This design was run with modified .lib files in place of the original ASAP7 PDK's. Gate delays, capacitances and power were changed (see the excerpt below), so these are not the results of the original ASAP7. The PDK's .lef, .gds and wire RC files are unchanged.

===== src/rtl/switch_allocator_wh.sv =====
// Wormhole switch allocator: per-output round-robin arbitration among head flits,
// with each output held by its owner input until that owner's tail flit has transferred.
module switch_allocator_wh #(
  parameter int N = 5
) (
  input  logic             i_clk,
  input  logic             i_reset_n,
  input  logic [N-1:0]     i_val,
  input  logic [N-1:0]     i_head,
  input  logic [N-1:0]     i_tail,
  input  logic [N*N-1:0]   i_output_req,
  input  logic [N-1:0]     i_out_ready,
  output logic [N*N-1:0]   o_out_sel,
  output logic [N-1:0]     o_out_val,
  output logic [N-1:0]     o_in_ack
);

  localparam int W = (N > 1) ? $clog2(N) : 1;

  function automatic logic [N-1:0] lowest_one(input logic [N-1:0] v);
    logic [N-1:0] r;
    logic         hit;
    r   = '0;
    hit = 1'b0;
    for (int b = 0; b < N; b++) begin
      if (v[b] && !hit) begin
        r[b] = 1'b1;
        hit  = 1'b1;
      end else begin
        r[b] = r[b];
      end
    end
    return r;
  endfunction

  function automatic int rr_index(input logic [W-1:0] p, input int k);
    int s;
    s = int'(p) + k;
    if (s >= N) s = s - N;
    else        s = s;
    return s;
  endfunction

  function automatic logic [W-1:0] ptr_inc(input logic [W-1:0] p);
    if (int'(p) == N - 1) return '0;
    else                  return p + W'(1);
  endfunction

  logic [N-1:0]         locked_q, locked_d;
  logic [N-1:0][W-1:0]  owner_q, owner_d;
  logic [N-1:0][W-1:0]  ptr_q, ptr_d;
  // Low until the first edge after reset release, so nothing moves in between.
  logic                 active_q, active_d;

  logic [N-1:0][N-1:0]  req_eff;   // indexed [input][output]
  logic [N-1:0][N-1:0]  grant;     // indexed [output][input]
  logic [N-1:0][W-1:0]  win;
  logic [N-1:0]         found;
  logic [N-1:0]         xfer;

  // Qualify each input's request: valid and only the lowest requested output.
  always_comb begin
    req_eff = '0;
    for (int i = 0; i < N; i++) begin
      if (i_val[i]) req_eff[i] = lowest_one(i_output_req[i*N +: N]);
      else          req_eff[i] = '0;
    end
  end

  // Per-output winner selection and transfer qualification.
  always_comb begin
    grant = '0;
    win   = '0;
    found = '0;
    xfer  = '0;
    for (int o = 0; o < N; o++) begin
      if (locked_q[o]) begin
        if (req_eff[owner_q[o]][o]) begin
          found[o] = 1'b1;
          win[o]   = owner_q[o];
        end else begin
          found[o] = 1'b0;
        end
      end else begin
        for (int k = 0; k < N; k++) begin
          if (!found[o] && req_eff[rr_index(ptr_q[o], k)][o] && i_head[rr_index(ptr_q[o], k)]) begin
            found[o] = 1'b1;
            win[o]   = W'(rr_index(ptr_q[o], k));
          end else begin
            found[o] = found[o];
          end
        end
      end
      xfer[o] = found[o] & i_out_ready[o] & active_q;
      if (xfer[o]) grant[o][win[o]] = 1'b1;
      else         grant[o] = '0;
    end
  end

  // Drive the crossbar selects, output valids and input acks from the grants.
  always_comb begin
    o_out_sel = '0;
    o_in_ack  = '0;
    o_out_val = xfer;
    for (int o = 0; o < N; o++) begin
      o_out_sel[o*N +: N] = grant[o];
      o_in_ack            = o_in_ack | grant[o];
    end
  end

  // Lock and pointer updates only happen on an actual transfer.
  always_comb begin
    locked_d = locked_q;
    owner_d  = owner_q;
    ptr_d    = ptr_q;
    active_d = 1'b1;
    for (int o = 0; o < N; o++) begin
      if (xfer[o]) begin
        if (locked_q[o]) begin
          locked_d[o] = ~i_tail[win[o]];
        end else begin
          locked_d[o] = ~i_tail[win[o]];
          owner_d[o]  = win[o];
          ptr_d[o]    = ptr_inc(win[o]);
        end
      end else begin
        locked_d[o] = locked_q[o];
      end
    end
  end

  // State registers.
  always_ff @(posedge i_clk or negedge i_reset_n) begin
    if (!i_reset_n) begin
      locked_q <= '0;
      owner_q  <= '0;
      ptr_q    <= '0;
      active_q <= 1'b0;
    end else begin
      locked_q <= locked_d;
      owner_q  <= owner_d;
      ptr_q    <= ptr_d;
      active_q <= active_d;
    end
  end

endmodule

===== config.mk =====
export PLATFORM = asap7
export DESIGN_NAME = switch_allocator_wh
export DESIGN_NICKNAME = d
export VERILOG_FILES = /design/src/rtl/switch_allocator_wh.sv
export SDC_FILE = /design/constraint.sdc
export NUM_CORES = 1
export LEC_CHECK = 0
export BUFFER_PORTS_ARGS = -buffer_cell BUFx3_ASAP7_75t_R
export CAP_MARGIN = 5
export CORE_MARGIN = 1.5
export CORE_UTILIZATION = 35
export CORNER = TC
export CTS_CLUSTER_SIZE = 8
export DETAILED_ROUTE_END_ITERATION = 16
export PLACE_DENSITY = 0.53
export SYNTH_ARGS = -nofsm -noshare
export SYNTH_HDL_FRONTEND = slang
export SYNTH_SLANG_ARGS = --single-unit
export TC_NLDM_LIB_FILES = /design/modified/asap7sc7p5t_AO_RVT_TT_nldm_211120.lib /design/modified/asap7sc7p5t_INVBUF_RVT_TT_nldm_220122.lib /design/modified/asap7sc7p5t_OA_RVT_TT_nldm_211120.lib /design/modified/asap7sc7p5t_SIMPLE_RVT_TT_nldm_211120.lib /design/modified/asap7sc7p5t_SEQ_RVT_TT_nldm_220123.lib
export TNS_END_PERCENT = 20

===== constraint.sdc =====
# times in ps, capacitances in fF
create_clock -name i_clk -period 390 [get_ports i_clk]
set_input_delay 39 -clock i_clk [delete_from_list [all_inputs] [get_ports i_clk]]
set_output_delay 39 -clock i_clk [all_outputs]
set_load 2 [all_outputs]

===== asap7_excerpts/config.mk =====
# Excerpt of asap7/config.mk
# A value set with ?= is a default, which the design's own settings replace.
export DONT_USE_CELLS          = *x1p*_ASAP7* *xp*_ASAP7*
export DONT_USE_CELLS          += SDF* ICG*
export IO_PLACER_H             ?= M4
export IO_PLACER_V             ?= M5
export PLACE_DENSITY ?= 0.60
export MIN_ROUTING_LAYER       ?= M2
export MIN_CLK_ROUTING_LAYER   ?= M4
export MAX_ROUTING_LAYER       ?= M7

===== asap7_excerpts/tech.lef =====
# Excerpt of asap7/lef/asap7_tech_1x_201209.lef
LAYER M2
  TYPE ROUTING ;
  DIRECTION HORIZONTAL ;
  WIDTH 0.018 ;
  PITCH 0.045 0.036 ;
END M2
LAYER M3
  TYPE ROUTING ;
  DIRECTION VERTICAL ;
  PITCH 0.036 ;
  WIDTH 0.018 ;
END M3
LAYER M4
  TYPE ROUTING ;
  DIRECTION HORIZONTAL ;
  PITCH 0.048 ;
  WIDTH 0.024 ;
END M4
LAYER M5
  TYPE ROUTING ;
  DIRECTION VERTICAL ;
  PITCH 0.048 ;
  WIDTH 0.024 ;
END M5
LAYER M6
  TYPE ROUTING ;
  DIRECTION HORIZONTAL ;
  PITCH 0.064 ;
  WIDTH 0.032 ;
END M6
LAYER M7
  TYPE ROUTING ;
  DIRECTION VERTICAL ;
  PITCH 0.064 ;
  WIDTH 0.032 ;
  TYPE ROUTING ;
  DIRECTION VERTICAL ;
END M7
# Excerpt of asap7/lef/asap7sc7p5t_28_R_1x_220121a.lef
SITE asap7sc7p5t
  CLASS CORE ;
  SIZE 0.054 BY 0.270 ;
END asap7sc7p5t

===== asap7_excerpts/setRC.tcl =====
# Excerpt of asap7/setRC.tcl
# Resistance in kohm and capacitance in fF, per um of wire. Final timing uses extracted values instead.
set_layer_rc -layer M2 -resistance 4.62311E-02 -capacitance 1.84542E-01
set_layer_rc -layer M3 -resistance 3.63251E-02 -capacitance 1.53955E-01
set_layer_rc -layer M4 -resistance 2.03083E-02 -capacitance 1.89434E-01
set_layer_rc -layer M5 -resistance 1.93005E-02 -capacitance 1.71593E-01
set_layer_rc -layer M6 -resistance 1.18619E-02 -capacitance 1.76146E-01
set_layer_rc -layer M7 -resistance 1.25311E-02 -capacitance 1.47030E-01
set_wire_rc -signal -resistance 3.23151E-02 -capacitance 1.73323E-01
set_wire_rc -clock -resistance 5.13971E-02 -capacitance 1.44549E-01

===== asap7_excerpts/modified/cells.lib =====
/* Modified .lib (not the original ASAP7 values) */
/* Excerpt of the modified library that the flow read. Cells: for some kinds of gate, the type with
   the most total area after synthesis. Some cells of the worst setup path after layout are
   included. Delay tables are given for some arcs of that path, cut to the rows and columns near its
   slews and loads. Of an arc's conditions, only those that set its delay on the path are kept. The
   other tables are samples, cut to their first index points. Units and nominal conditions, the same
   in each file, are given once. Everything else is left out. */
/* /design/modified/asap7sc7p5t_AO_RVT_TT_nldm_211120.lib (modified) */
library (asap7sc7p5t_AO_RVT_TT_nldm_211120) {
  delay_model : table_lookup;
  capacitive_load_unit (1,ff);
  leakage_power_unit : "1pW";
  time_unit : "1ps";
  voltage_unit : "1V";
  nom_voltage : 0.7;
  lu_table_template (delay_template_7x7_x1) {
    variable_1 : input_net_transition;
    variable_2 : total_output_net_capacitance;
  }
  power_lut_template (power_template_7x7_x1) {
    variable_1 : input_transition_time;
    variable_2 : total_output_net_capacitance;
  }
  cell (AO21x1_ASAP7_75t_R) {
    area : 0.08748;
    leakage_power () {
      value : 99.4931;
    }
    pin (Y) {
      direction : output;
      function : "(A1 * A2) + (B)";
      max_capacitance : 46.08;
      timing () {
        related_pin : "B";
        timing_sense : positive_unate;
        timing_type : combinational;
        when : "(!A1 * A2)";
        cell_fall (delay_template_7x7_x1) {
          index_1 ("10, 20");
          index_2 ("1.44, 2.88, 5.76");
          values ( \
            "13.8104, 16.7054, 22.0281", \
            "15.2067, 18.1064, 23.4331" \
          );
        }
      }
      internal_power () {
        related_pin : "B";
        when : "(!A1 * !A2)";
        rise_power (power_template_7x7_x1) {
          index_1 ("5, 10");
          index_2 ("0.72, 1.44");
          values ( \
            "0.12634, 0.131408", \
            "0.12114, 0.125921" \
          );
        }
      }
    }
    pin (A1) {
      direction : input;
      capacitance : 0.544905;
    }
    pin (A2) {
      direction : input;
      capacitance : 0.55862;
    }
    pin (B) {
      direction : input;
      capacitance : 0.559322;
    }
  }
}
/* /design/modified/asap7sc7p5t_INVBUF_RVT_TT_nldm_220122.lib (modified) */
library (asap7sc7p5t_INVBUF_RVT_TT_nldm_211120) {
  lu_table_template (delay_template_7x7_x1) {
    variable_1 : input_net_transition;
    variable_2 : total_output_net_capacitance;
  }
  cell (BUFx2_ASAP7_75t_R) {
    area : 0.0729;
    leakage_power () {
      value : 66.8487;
    }
    pin (Y) {
      direction : output;
      function : "A";
      max_capacitance : 92.16;
    }
    pin (A) {
      direction : input;
      capacitance : 0.427423;
    }
  }
  cell (BUFx3_ASAP7_75t_R) {
    area : 0.08748;
    pin (Y) {
      direction : output;
      function : "A";
      max_capacitance : 92.16;
      timing () {
        related_pin : "A";
        timing_sense : positive_unate;
        timing_type : combinational;
        cell_fall (delay_template_7x7_x1) {
          index_1 ("10, 20, 40");
          index_2 ("1.44, 2.88, 5.76");
          values ( \
            "14.1163, 15.8361, 18.7292", \
            "16.9573, 18.662, 21.5391", \
            "21.736, 23.5294, 26.5018" \
          );
        }
      }
    }
    pin (A) {
      direction : input;
      capacitance : 0.503672;
    }
  }
  cell (INVx1_ASAP7_75t_R) {
    area : 0.04374;
    leakage_power () {
      value : 41.9502;
    }
    pin (Y) {
      direction : output;
      function : "!A";
      max_capacitance : 46.08;
    }
    pin (A) {
      direction : input;
      capacitance : 0.533138;
    }
  }
  cell (INVx2_ASAP7_75t_R) {
    area : 0.05832;
    pin (Y) {
      direction : output;
      function : "!A";
      max_capacitance : 92.16;
      timing () {
        related_pin : "A";
        timing_sense : negative_unate;
        timing_type : combinational;
        cell_fall (delay_template_7x7_x1) {
          index_1 ("20, 40");
          index_2 ("1.44, 2.88, 5.76");
          values ( \
            "8.82748, 11.9392, 16.6582", \
            "11.5918, 15.8927, 22.293" \
          );
        }
      }
    }
    pin (A) {
      direction : input;
      capacitance : 1.02582;
    }
  }
}
/* /design/modified/asap7sc7p5t_OA_RVT_TT_nldm_211120.lib (modified) */
library (asap7sc7p5t_OA_RVT_TT_nldm_211120) {
  lu_table_template (delay_template_7x7_x1) {
    variable_1 : input_net_transition;
    variable_2 : total_output_net_capacitance;
  }
  cell (OA211x2_ASAP7_75t_R) {
    area : 0.11664;
    pin (Y) {
      direction : output;
      function : "(A1 * B * C) + (A2 * B * C)";
      max_capacitance : 92.16;
      timing () {
        related_pin : "C";
        timing_sense : positive_unate;
        timing_type : combinational;
        when : "(A1 * A2 * B)";
        cell_fall (delay_template_7x7_x1) {
          index_1 ("5, 10, 20");
          index_2 ("1.44, 2.88");
          values ( \
            "37.0058, 41.0607", \
            "38.6479, 42.7264", \
            "42.104, 46.1781" \
          );
        }
      }
    }
    pin (A1) {
      direction : input;
      capacitance : 0.405116;
    }
    pin (A2) {
      direction : input;
      capacitance : 0.429034;
    }
    pin (B) {
      direction : input;
      capacitance : 0.326864;
    }
    pin (C) {
      direction : input;
      capacitance : 0.335697;
    }
  }
  cell (OA21x2_ASAP7_75t_R) {
    area : 0.10206;
    leakage_power () {
      value : 147.592;
    }
    pin (Y) {
      direction : output;
      function : "(A1 * B) + (A2 * B)";
      max_capacitance : 92.16;
    }
    pin (A1) {
      direction : input;
      capacitance : 0.460388;
    }
    pin (A2) {
      direction : input;
      capacitance : 0.48546;
    }
    pin (B) {
      direction : input;
      capacitance : 0.475303;
    }
  }
}
/* /design/modified/asap7sc7p5t_SIMPLE_RVT_TT_nldm_211120.lib (modified) */
library (asap7sc7p5t_SIMPLE_RVT_TT_nldm_211120) {
  lu_table_template (delay_template_7x7_x1) {
    variable_1 : input_net_transition;
    variable_2 : total_output_net_capacitance;
  }
  power_lut_template (power_template_7x7_x1) {
    variable_1 : input_transition_time;
    variable_2 : total_output_net_capacitance;
  }
  cell (AND2x2_ASAP7_75t_R) {
    area : 0.08748;
    leakage_power () {
      value : 109.344;
    }
    pin (Y) {
      direction : output;
      function : "(A * B)";
      max_capacitance : 92.16;
      internal_power () {
        related_pin : "B";
        rise_power (power_template_7x7_x1) {
          index_1 ("5, 10, 20");
          index_2 ("1.44, 2.88");
          values ( \
            "0.260895, 0.272706", \
            "0.255855, 0.267537", \
            "0.246778, 0.253558" \
          );
        }
      }
    }
    pin (A) {
      direction : input;
      capacitance : 0.439827;
    }
    pin (B) {
      direction : input;
      capacitance : 0.478953;
    }
  }
  cell (AND4x1_ASAP7_75t_R) {
    area : 0.10206;
    pin (Y) {
      direction : output;
      function : "(A * B * C * D)";
      max_capacitance : 46.08;
      timing () {
        related_pin : "B";
        timing_sense : positive_unate;
        timing_type : combinational;
        cell_fall (delay_template_7x7_x1) {
          index_1 ("5, 10, 20");
          index_2 ("2.88, 5.76, 11.52");
          values ( \
            "12.9316, 18.4025, 29.2568", \
            "14.0329, 19.5074, 30.3627", \
            "16.0136, 21.5043, 32.3692" \
          );
        }
      }
    }
    pin (A) {
      direction : input;
      capacitance : 0.541104;
    }
    pin (B) {
      direction : input;
      capacitance : 0.502794;
    }
    pin (C) {
      direction : input;
      capacitance : 0.499867;
    }
    pin (D) {
      direction : input;
      capacitance : 0.516679;
    }
  }
  cell (NAND2x1_ASAP7_75t_R) {
    area : 0.08748;
    leakage_power () {
      value : 85.7614;
    }
    pin (Y) {
      direction : output;
      function : "(!A) + (!B)";
      max_capacitance : 46.08;
      timing () {
        related_pin : "A";
        timing_sense : negative_unate;
        timing_type : combinational;
        cell_rise (delay_template_7x7_x1) {
          index_1 ("5, 10");
          index_2 ("0.72, 1.44");
          values ( \
            "9.85825, 12.6742", \
            "11.4879, 14.3963" \
          );
        }
      }
    }
    pin (A) {
      direction : input;
      capacitance : 0.881263;
    }
    pin (B) {
      direction : input;
      capacitance : 0.881395;
    }
  }
  cell (NOR2x1_ASAP7_75t_R) {
    area : 0.08748;
    leakage_power () {
      value : 43.4933;
    }
    pin (Y) {
      direction : output;
      function : "(!A * !B)";
      max_capacitance : 46.08;
      timing () {
        related_pin : "A";
        timing_sense : negative_unate;
        timing_type : combinational;
        cell_rise (delay_template_7x7_x1) {
          index_1 ("5, 10, 20");
          index_2 ("0.72, 1.44");
          values ( \
            "5.98252, 7.79102", \
            "6.95173, 8.77451", \
            "8.49057, 10.5189" \
          );
        }
      }
    }
    pin (A) {
      direction : input;
      capacitance : 1.15156;
    }
    pin (B) {
      direction : input;
      capacitance : 1.16976;
    }
  }
  cell (OR3x1_ASAP7_75t_R) {
    area : 0.08748;
    leakage_power () {
      value : 48.4054;
    }
    pin (Y) {
      direction : output;
      function : "(A) + (B) + (C)";
      max_capacitance : 46.08;
    }
    pin (A) {
      direction : input;
      capacitance : 0.66249;
    }
    pin (B) {
      direction : input;
      capacitance : 0.619429;
    }
    pin (C) {
      direction : input;
      capacitance : 0.61975;
    }
  }
  cell (OR4x1_ASAP7_75t_R) {
    area : 0.10206;
    pin (Y) {
      direction : output;
      function : "(A) + (B) + (C) + (D)";
      max_capacitance : 46.08;
      timing () {
        related_pin : "B";
        timing_sense : positive_unate;
        timing_type : combinational;
        cell_fall (delay_template_7x7_x1) {
          index_1 ("5, 10, 20, 40");
          index_2 ("0.72, 1.44, 2.88");
          values ( \
            "32.2777, 36.1019, 42.3174", \
            "33.2339, 37.068, 43.2674", \
            "35.2841, 39.1079, 45.3067", \
            "39.6463, 43.4572, 49.694" \
          );
        }
      }
    }
    pin (A) {
      direction : input;
      capacitance : 0.667716;
    }
    pin (B) {
      direction : input;
      capacitance : 0.618078;
    }
    pin (C) {
      direction : input;
      capacitance : 0.61351;
    }
    pin (D) {
      direction : input;
      capacitance : 0.6353;
    }
  }
  cell (TIEHIx1_ASAP7_75t_R) {
    area : 0.04374;
    leakage_power () {
      value : 0.464721;
    }
    pin (H) {
      direction : output;
      function : "1";
    }
  }
  cell (XNOR2x2_ASAP7_75t_R) {
    area : 0.16038;
    leakage_power () {
      value : 137.191;
    }
    pin (Y) {
      direction : output;
      function : "(A * B) + (!A * !B)";
      max_capacitance : 92.16;
      timing () {
        related_pin : "A";
        timing_sense : positive_unate;
        timing_type : combinational;
        when : "B";
        cell_rise (delay_template_7x7_x1) {
          index_1 ("5, 10");
          index_2 ("1.44, 2.88");
          values ( \
            "14.3002, 16.7136", \
            "15.0542, 17.4673" \
          );
        }
      }
    }
    pin (A) {
      direction : input;
      capacitance : 0.914296;
    }
    pin (B) {
      direction : input;
      capacitance : 0.883927;
    }
  }
}
/* /design/modified/asap7sc7p5t_SEQ_RVT_TT_nldm_220123.lib (modified) */
library (asap7sc7p5t_SEQ_RVT_TT_nldm_220123) {
  lu_table_template (delay_template_7x7) {
    variable_1 : input_net_transition;
    variable_2 : total_output_net_capacitance;
  }
  power_lut_template (passive_power_template_7x1) {
    variable_1 : input_transition_time;
  }
  cell (DFFASRHQNx1_ASAP7_75t_R) {
    area : 0.37908;
    leakage_power () {
      value : 152.934;
    }
    pin (QN) {
      direction : output;
      function : "IQN";
      max_capacitance : 46.08;
      timing () {
        related_pin : "CLK";
        timing_sense : non_unate;
        timing_type : rising_edge;
        cell_rise (delay_template_7x7) {
          index_1 ("20, 40");
          index_2 ("2.88, 5.76");
          values ( \
            "44.8601, 53.8861", \
            "48.4275, 57.4561" \
          );
        }
      }
    }
    pin (CLK) {
      direction : input;
      capacitance : 0.402722;
      internal_power () {
        when : "(!D * !RESETN * !SETN * !QN)";
        rise_power (passive_power_template_7x1) {
          index_1 ("5, 10");
          values ( \
            "0.317747, 0.314289" \
          );
        }
      }
    }
    pin (D) {
      direction : input;
      capacitance : 0.488661;
    }
    pin (RESETN) {
      direction : input;
      capacitance : 0.643617;
    }
    pin (SETN) {
      direction : input;
      capacitance : 0.939122;
    }
    ff (IQN,IQNN) {
      clear : "!SETN";
      clocked_on : "CLK";
      next_state : "!D";
      preset : "!RESETN";
    }
  }
}

(results with the modified .lib)
The excerpt's cells in the synthesized netlist
{ "synth_cell_usage": {"columns": ["cell", "n", "total_area_um2"], "rows": [
  ["DFFASRHQNx1", 36, 13.647],
  ["AND2x2", 100, 8.748],
  ["AO21x1", 93, 8.136],
  ["NAND2x1", 69, 6.036],
  ["OA21x2", 58, 5.919],
  ["BUFx2", 64, 4.666],
  ["AND4x1", 45, 4.593],
  ["OA211x2", 34, 3.966],
  ["NOR2x1", 43, 3.762],
  ["OR3x1", 40, 3.499],
  ["INVx1", 68, 2.974],
  ["XNOR2x2", 16, 2.566],
  ["OR4x1", 13, 1.327],
  ["BUFx3", 8, 0.700],
  ["INVx2", 10, 0.583],
  ["TIEHIx1", 1, 0.044],
  ["types not in the excerpt (31)", 346, 43.900],
  ["all cells", 1044, 115.065]
]} }

Cell delays on the worst setup path of the routed design
Extracted parasitics: loads include the wires, and delays are computed at the effective capacitance, not at the whole load.
{ "layout_path_start": {"path_kind": "reg2out", "launch_clock_arrival_ps": 44.0} }
{ "layout_path_arcs": {"columns": ["cell", "arc", "edge_in_out", "wire_delay_in_ps", "input_slew_ps", "load_fF", "cell_delay_ps"], "rows": [
  ["DFFASRHQNx1", "CLK to QN", "rise to rise", 0.0, 20.2, 4.93, 51.1],
  ["INVx2", "A to Y", "rise to fall", 0.3, 37.7, 2.79, 15.0],
  ["BUFx6f", "A to Y", "fall to fall", 0.3, 17.0, 7.48, 17.4],
  ["AO21x1", "A1 to Y", "fall to fall", 1.5, 12.2, 1.24, 13.2],
  ["AO221x1", "A1 to Y", "fall to fall", 0.1, 7.4, 0.39, 15.3],
  ["OA211x2", "C to Y", "fall to fall", 0.0, 5.4, 2.87, 41.0],
  ["AO221x1", "C to Y", "fall to fall", 0.5, 20.7, 0.85, 18.6],
  ["OR5x1", "E to Y", "fall to fall", 0.1, 7.2, 0.42, 41.4],
  ["OA211x2", "B to Y", "fall to fall", 0.0, 12.8, 1.09, 36.8],
  ["AND2x2", "B to Y", "fall to fall", 0.1, 14.1, 1.09, 12.4],
  ["AND4x1", "B to Y", "fall to fall", 0.1, 5.4, 3.04, 12.8],
  ["AO21x1", "B to Y", "fall to fall", 1.0, 15.1, 1.87, 15.2],
  ["OR4x1", "B to Y", "fall to fall", 0.4, 10.0, 0.57, 32.4],
  ["BUFx3", "A to Y", "fall to fall", 0.0, 11.9, 2.26, 15.5]
]} }
{ "layout_capture": {"arrival_time_ps": 386.9, "t_required_ps": 351.0, "path_slack_ps": -35.9} }

(results with the modified .lib)
==> metrics.txt <==
area grow syn2layout 22.6%; Startpoint Class flop; status finished with violations; Starting Density 35.7%; global-route wire length before repair 5740 um; first-pass detailed-route iteration total 4; number of synthesized register bits 36; grt total ovfl 0; diode count 0; die area 447 um2; RSZ-0062 raised after global routing true; final worst-path setup slack -35.9 ps; final wirelength 3870 um; clk_skew 3.72 ps; Clock Sinks 36; combinational family with the most area after synthesis simple AND/OR/NAND/NOR gates; Worst R2R Start ptr_q[2]; xor/xnor cell area share of the yosys netlist 2.93%; slew margin rel. 68.6%; Final period util 109%; DRT iter0 DRCs 291; GR peak layer M2; CP Depth 13; Crit path arrival time 387 ps; Vias/cell 8.34; Root Buffer BUFx4; Async SR Flop Fraction 100%; Max Clk Rate 2350 MHz; M2 usage 22.7%; proportion of layout cells with a drive suffix above 1 46.7%; Main synth FF type DFFASRHQNx1; CP endpoint kind primary output; final core utilization 43.8%; I/O pin cnt 82; Buf+Inv Stages, Crit Path 3; Final Hold Fails 0; M4 routed WL 371 um; leak pwr 90.8 nW; actual slew at the worst max-slew pin 100 ps; Post-Syn Instances 1044; worst min-delay path category in -> async; Clock Tree Buf Depth 2; detailed-route via count 11.7k; Antenna Nets Post-Route 0; Max IR drop VDD 3620 uV; failing checks negative setup slack; GRT M3 Usage 21.3%; Cells after DPL 1341; CTS tree done; final setup vio count 11; largest net degree at the start of global routing 37; setup slack, reg-to-reg 26 ps; simple-gate share of the synthesized area 39.4%; # Max-Cap Violations 0; latest clock arrival within the worst-skew pair 44 ps; Non-Filler Instances 1405; Syn Std Cell Area 115 um2; Synth cell types 47; Final Max Tran Viols 0; share of the synthesized area in the top cell type 11.9%; Seq/Total Area, Yosys 11.9%; total CTS buffers 5; WS Path Type reg -> out; Adder-Cell Fraction of Synth Area 0%; vias in the first global route 10.1k; family with the most delay on the worst path compound AO/OA/AOI/OAI gates; Crit path largest cell delay 51 ps; DP Wirelength 3100 um; Critical R2R Capture locked_q[0]; height of the die 21.1 um; total track usage 9.98%; Core Area 322 um2; routability cong. 0.606; yosys warns 1; top cell type by total area after synthesis DFFASRHQNx1; DRC 0; top post-synthesis cells by count AND2x2 (100), AO21x1 (93), AND3x1 (80); Compound-Gate Fraction of Synth Area 37.2%; WL per Instance 2.76 um; worst reg-to-reg path cell count 16; M2 WL 1410 um; crit path from ptr_q[9]; power density cells 16800 mW/mm2; total number of H-tree levels 2; row cnt 66; Nets 1319; most frequent cell after synthesis AND2x2; Syn Area/Cell 0.110 um2; slowest stage cell, crit path DFFASRHQNx1; Die W 21.1 um; M4 Use GR 1.99%; worst-path cell chain INVx2 > BUFx6f > AO21x1 > AO221x1 > OA211x2 > AO221x1 > OR5x1 > OA211x2 > AND2x2 > AND4x1 > AO21x1 > OR4x1 > BUFx3; clock-pin transition on the worst setup and hold timing paths 21 ps; input/output buffers 81; Area contributors post-synth DFFASRHQNx1 (12%), AND2x2 (7.6%), AO21x1 (7.1%), AND3x1 (6.1%), NAND2x1 (5.2%); min Tclk post-route 426 ps; CP endpoint o_in_ack[0]; Crit Path Max Fanout 11; Worst EP required 351 ps; WL M3 1980 um
## power by group
part / switching, W / leakage [nW] / internal (W)
clock network: 0.0000393 / 0.431 / 0.0000302
logic: 0.000862 / 87.1 / 0.00116
registers: 0.0000695 / 3.26 / 0.000208
total: 0.000970 / 90.8 / 0.00140
## how the worst min path moves through the flow
stage          startpoint     endpoint  depth (start not counted)
3_3_place_gp   owner_q[5]   owner_q[5]                          1
4_1_cts         i_reset_n  owner_q[10]                          1
5_1_grt         i_reset_n  owner_q[10]                          1
3_5_place_dp   owner_q[5]   owner_q[5]                          1
6_report        i_reset_n  owner_q[10]                          1
2_1_floorplan   i_reset_n     active_q                          0
## cells by family after synthesis
logic type | after synthesis
compound gates | 348
flops | 36
other cells | 1
xor+xnor | 21
simple gates | 480
buf+inv | 158
## cell usage in the layout, fill, tap and decap left out, types with 10 or more instances in the layout
master | Yosys | final
AND2x2 | 100 | 98
AND3x1 | 80 | 75
AND4x1 | 45 | 45
AND5x1 | 29 | 29
AO21x1 | 93 | 92
AO221x1 | 19 | 19
AO22x1 | 12 | 12
AO32x1 | 27 | 27
AOI211x1 | 16 | 16
AOI21x1 | 16 | 16
BUFx3 | 8 | 225
BUFx6f | 3 | 35
DFFASRHQNx1 | 36 | 36
INVx1 | 68 | 63
INVx2 | 10 | 15
NAND2x1 | 69 | 65
NOR2x1 | 43 | 41
OA211x2 | 34 | 34
OA21x2 | 58 | 58
OA22x2 | 11 | 11
OA31x2 | 10 | 10
OAI21x1 | 18 | 18
OR2x2 | 29 | 29
OR3x1 | 40 | 40
OR4x1 | 13 | 13
OR5x1 | 10 | 10
TIEHIx1 | 1 | 37
XNOR2x2 | 16 | 16
## layout make-up
cell class                      count  area, um2
Tap cell                          132       3.85
Clock buffer                        6      0.583
Inverter                           80       3.81
Timing Repair Buffer              263       25.1
Tie cell                           37       1.62
Multi-Input combinational cell    849       92.3
Clock inverter                      2      0.131
Sequential cell                    36       13.6
Fill cell                        1763        181
## per-stage QoR
| stage | cell area, um2 | TNS [ps] | worst slack, ps | total power (W) | hold WS, ps |
|---|---|---|---|---|---|
| 2_1_floorplan | 117 | 0 | 2.09 | 0.00179 | 25.5 |
| 3_3_place_gp | 134 | 0 | 2.71 | 0.00211 | 39.8 |
| 3_5_place_dp | 134 | 0 | 0.461 | 0.00211 | 39.7 |
| 4_1_cts | 139 | -190 | -35.8 | 0.00231 | 10.4 |
| 5_1_grt | 141 | -333 | -44.7 | 0.00244 | 9.53 |
| 6_report | 141 | -199 | -35.9 | 0.00237 | 4.95 |
## routing by layer
layer  up-vias  share of wire [%]
M7           -                  0
M6           0                  0
M5           2                3.0
M4         103                9.6
M3         822                 51
M2        6454                 36
M1        4337                  -
## sequential cells by signal, summed over array words and instances, names as in the netlist
name / count
owner_q: 15
ptr_q: 15
active_q: 1
locked_q: 5
## timing repair
action	CTS	global route
hold buffers	0	0
setup buffers	42	14
hold endpoints to repair	0	0
pin swaps	25	30
gates resized for setup	26	19
setup endpoints to repair	19	19
(Power assumes the default switching activity.)
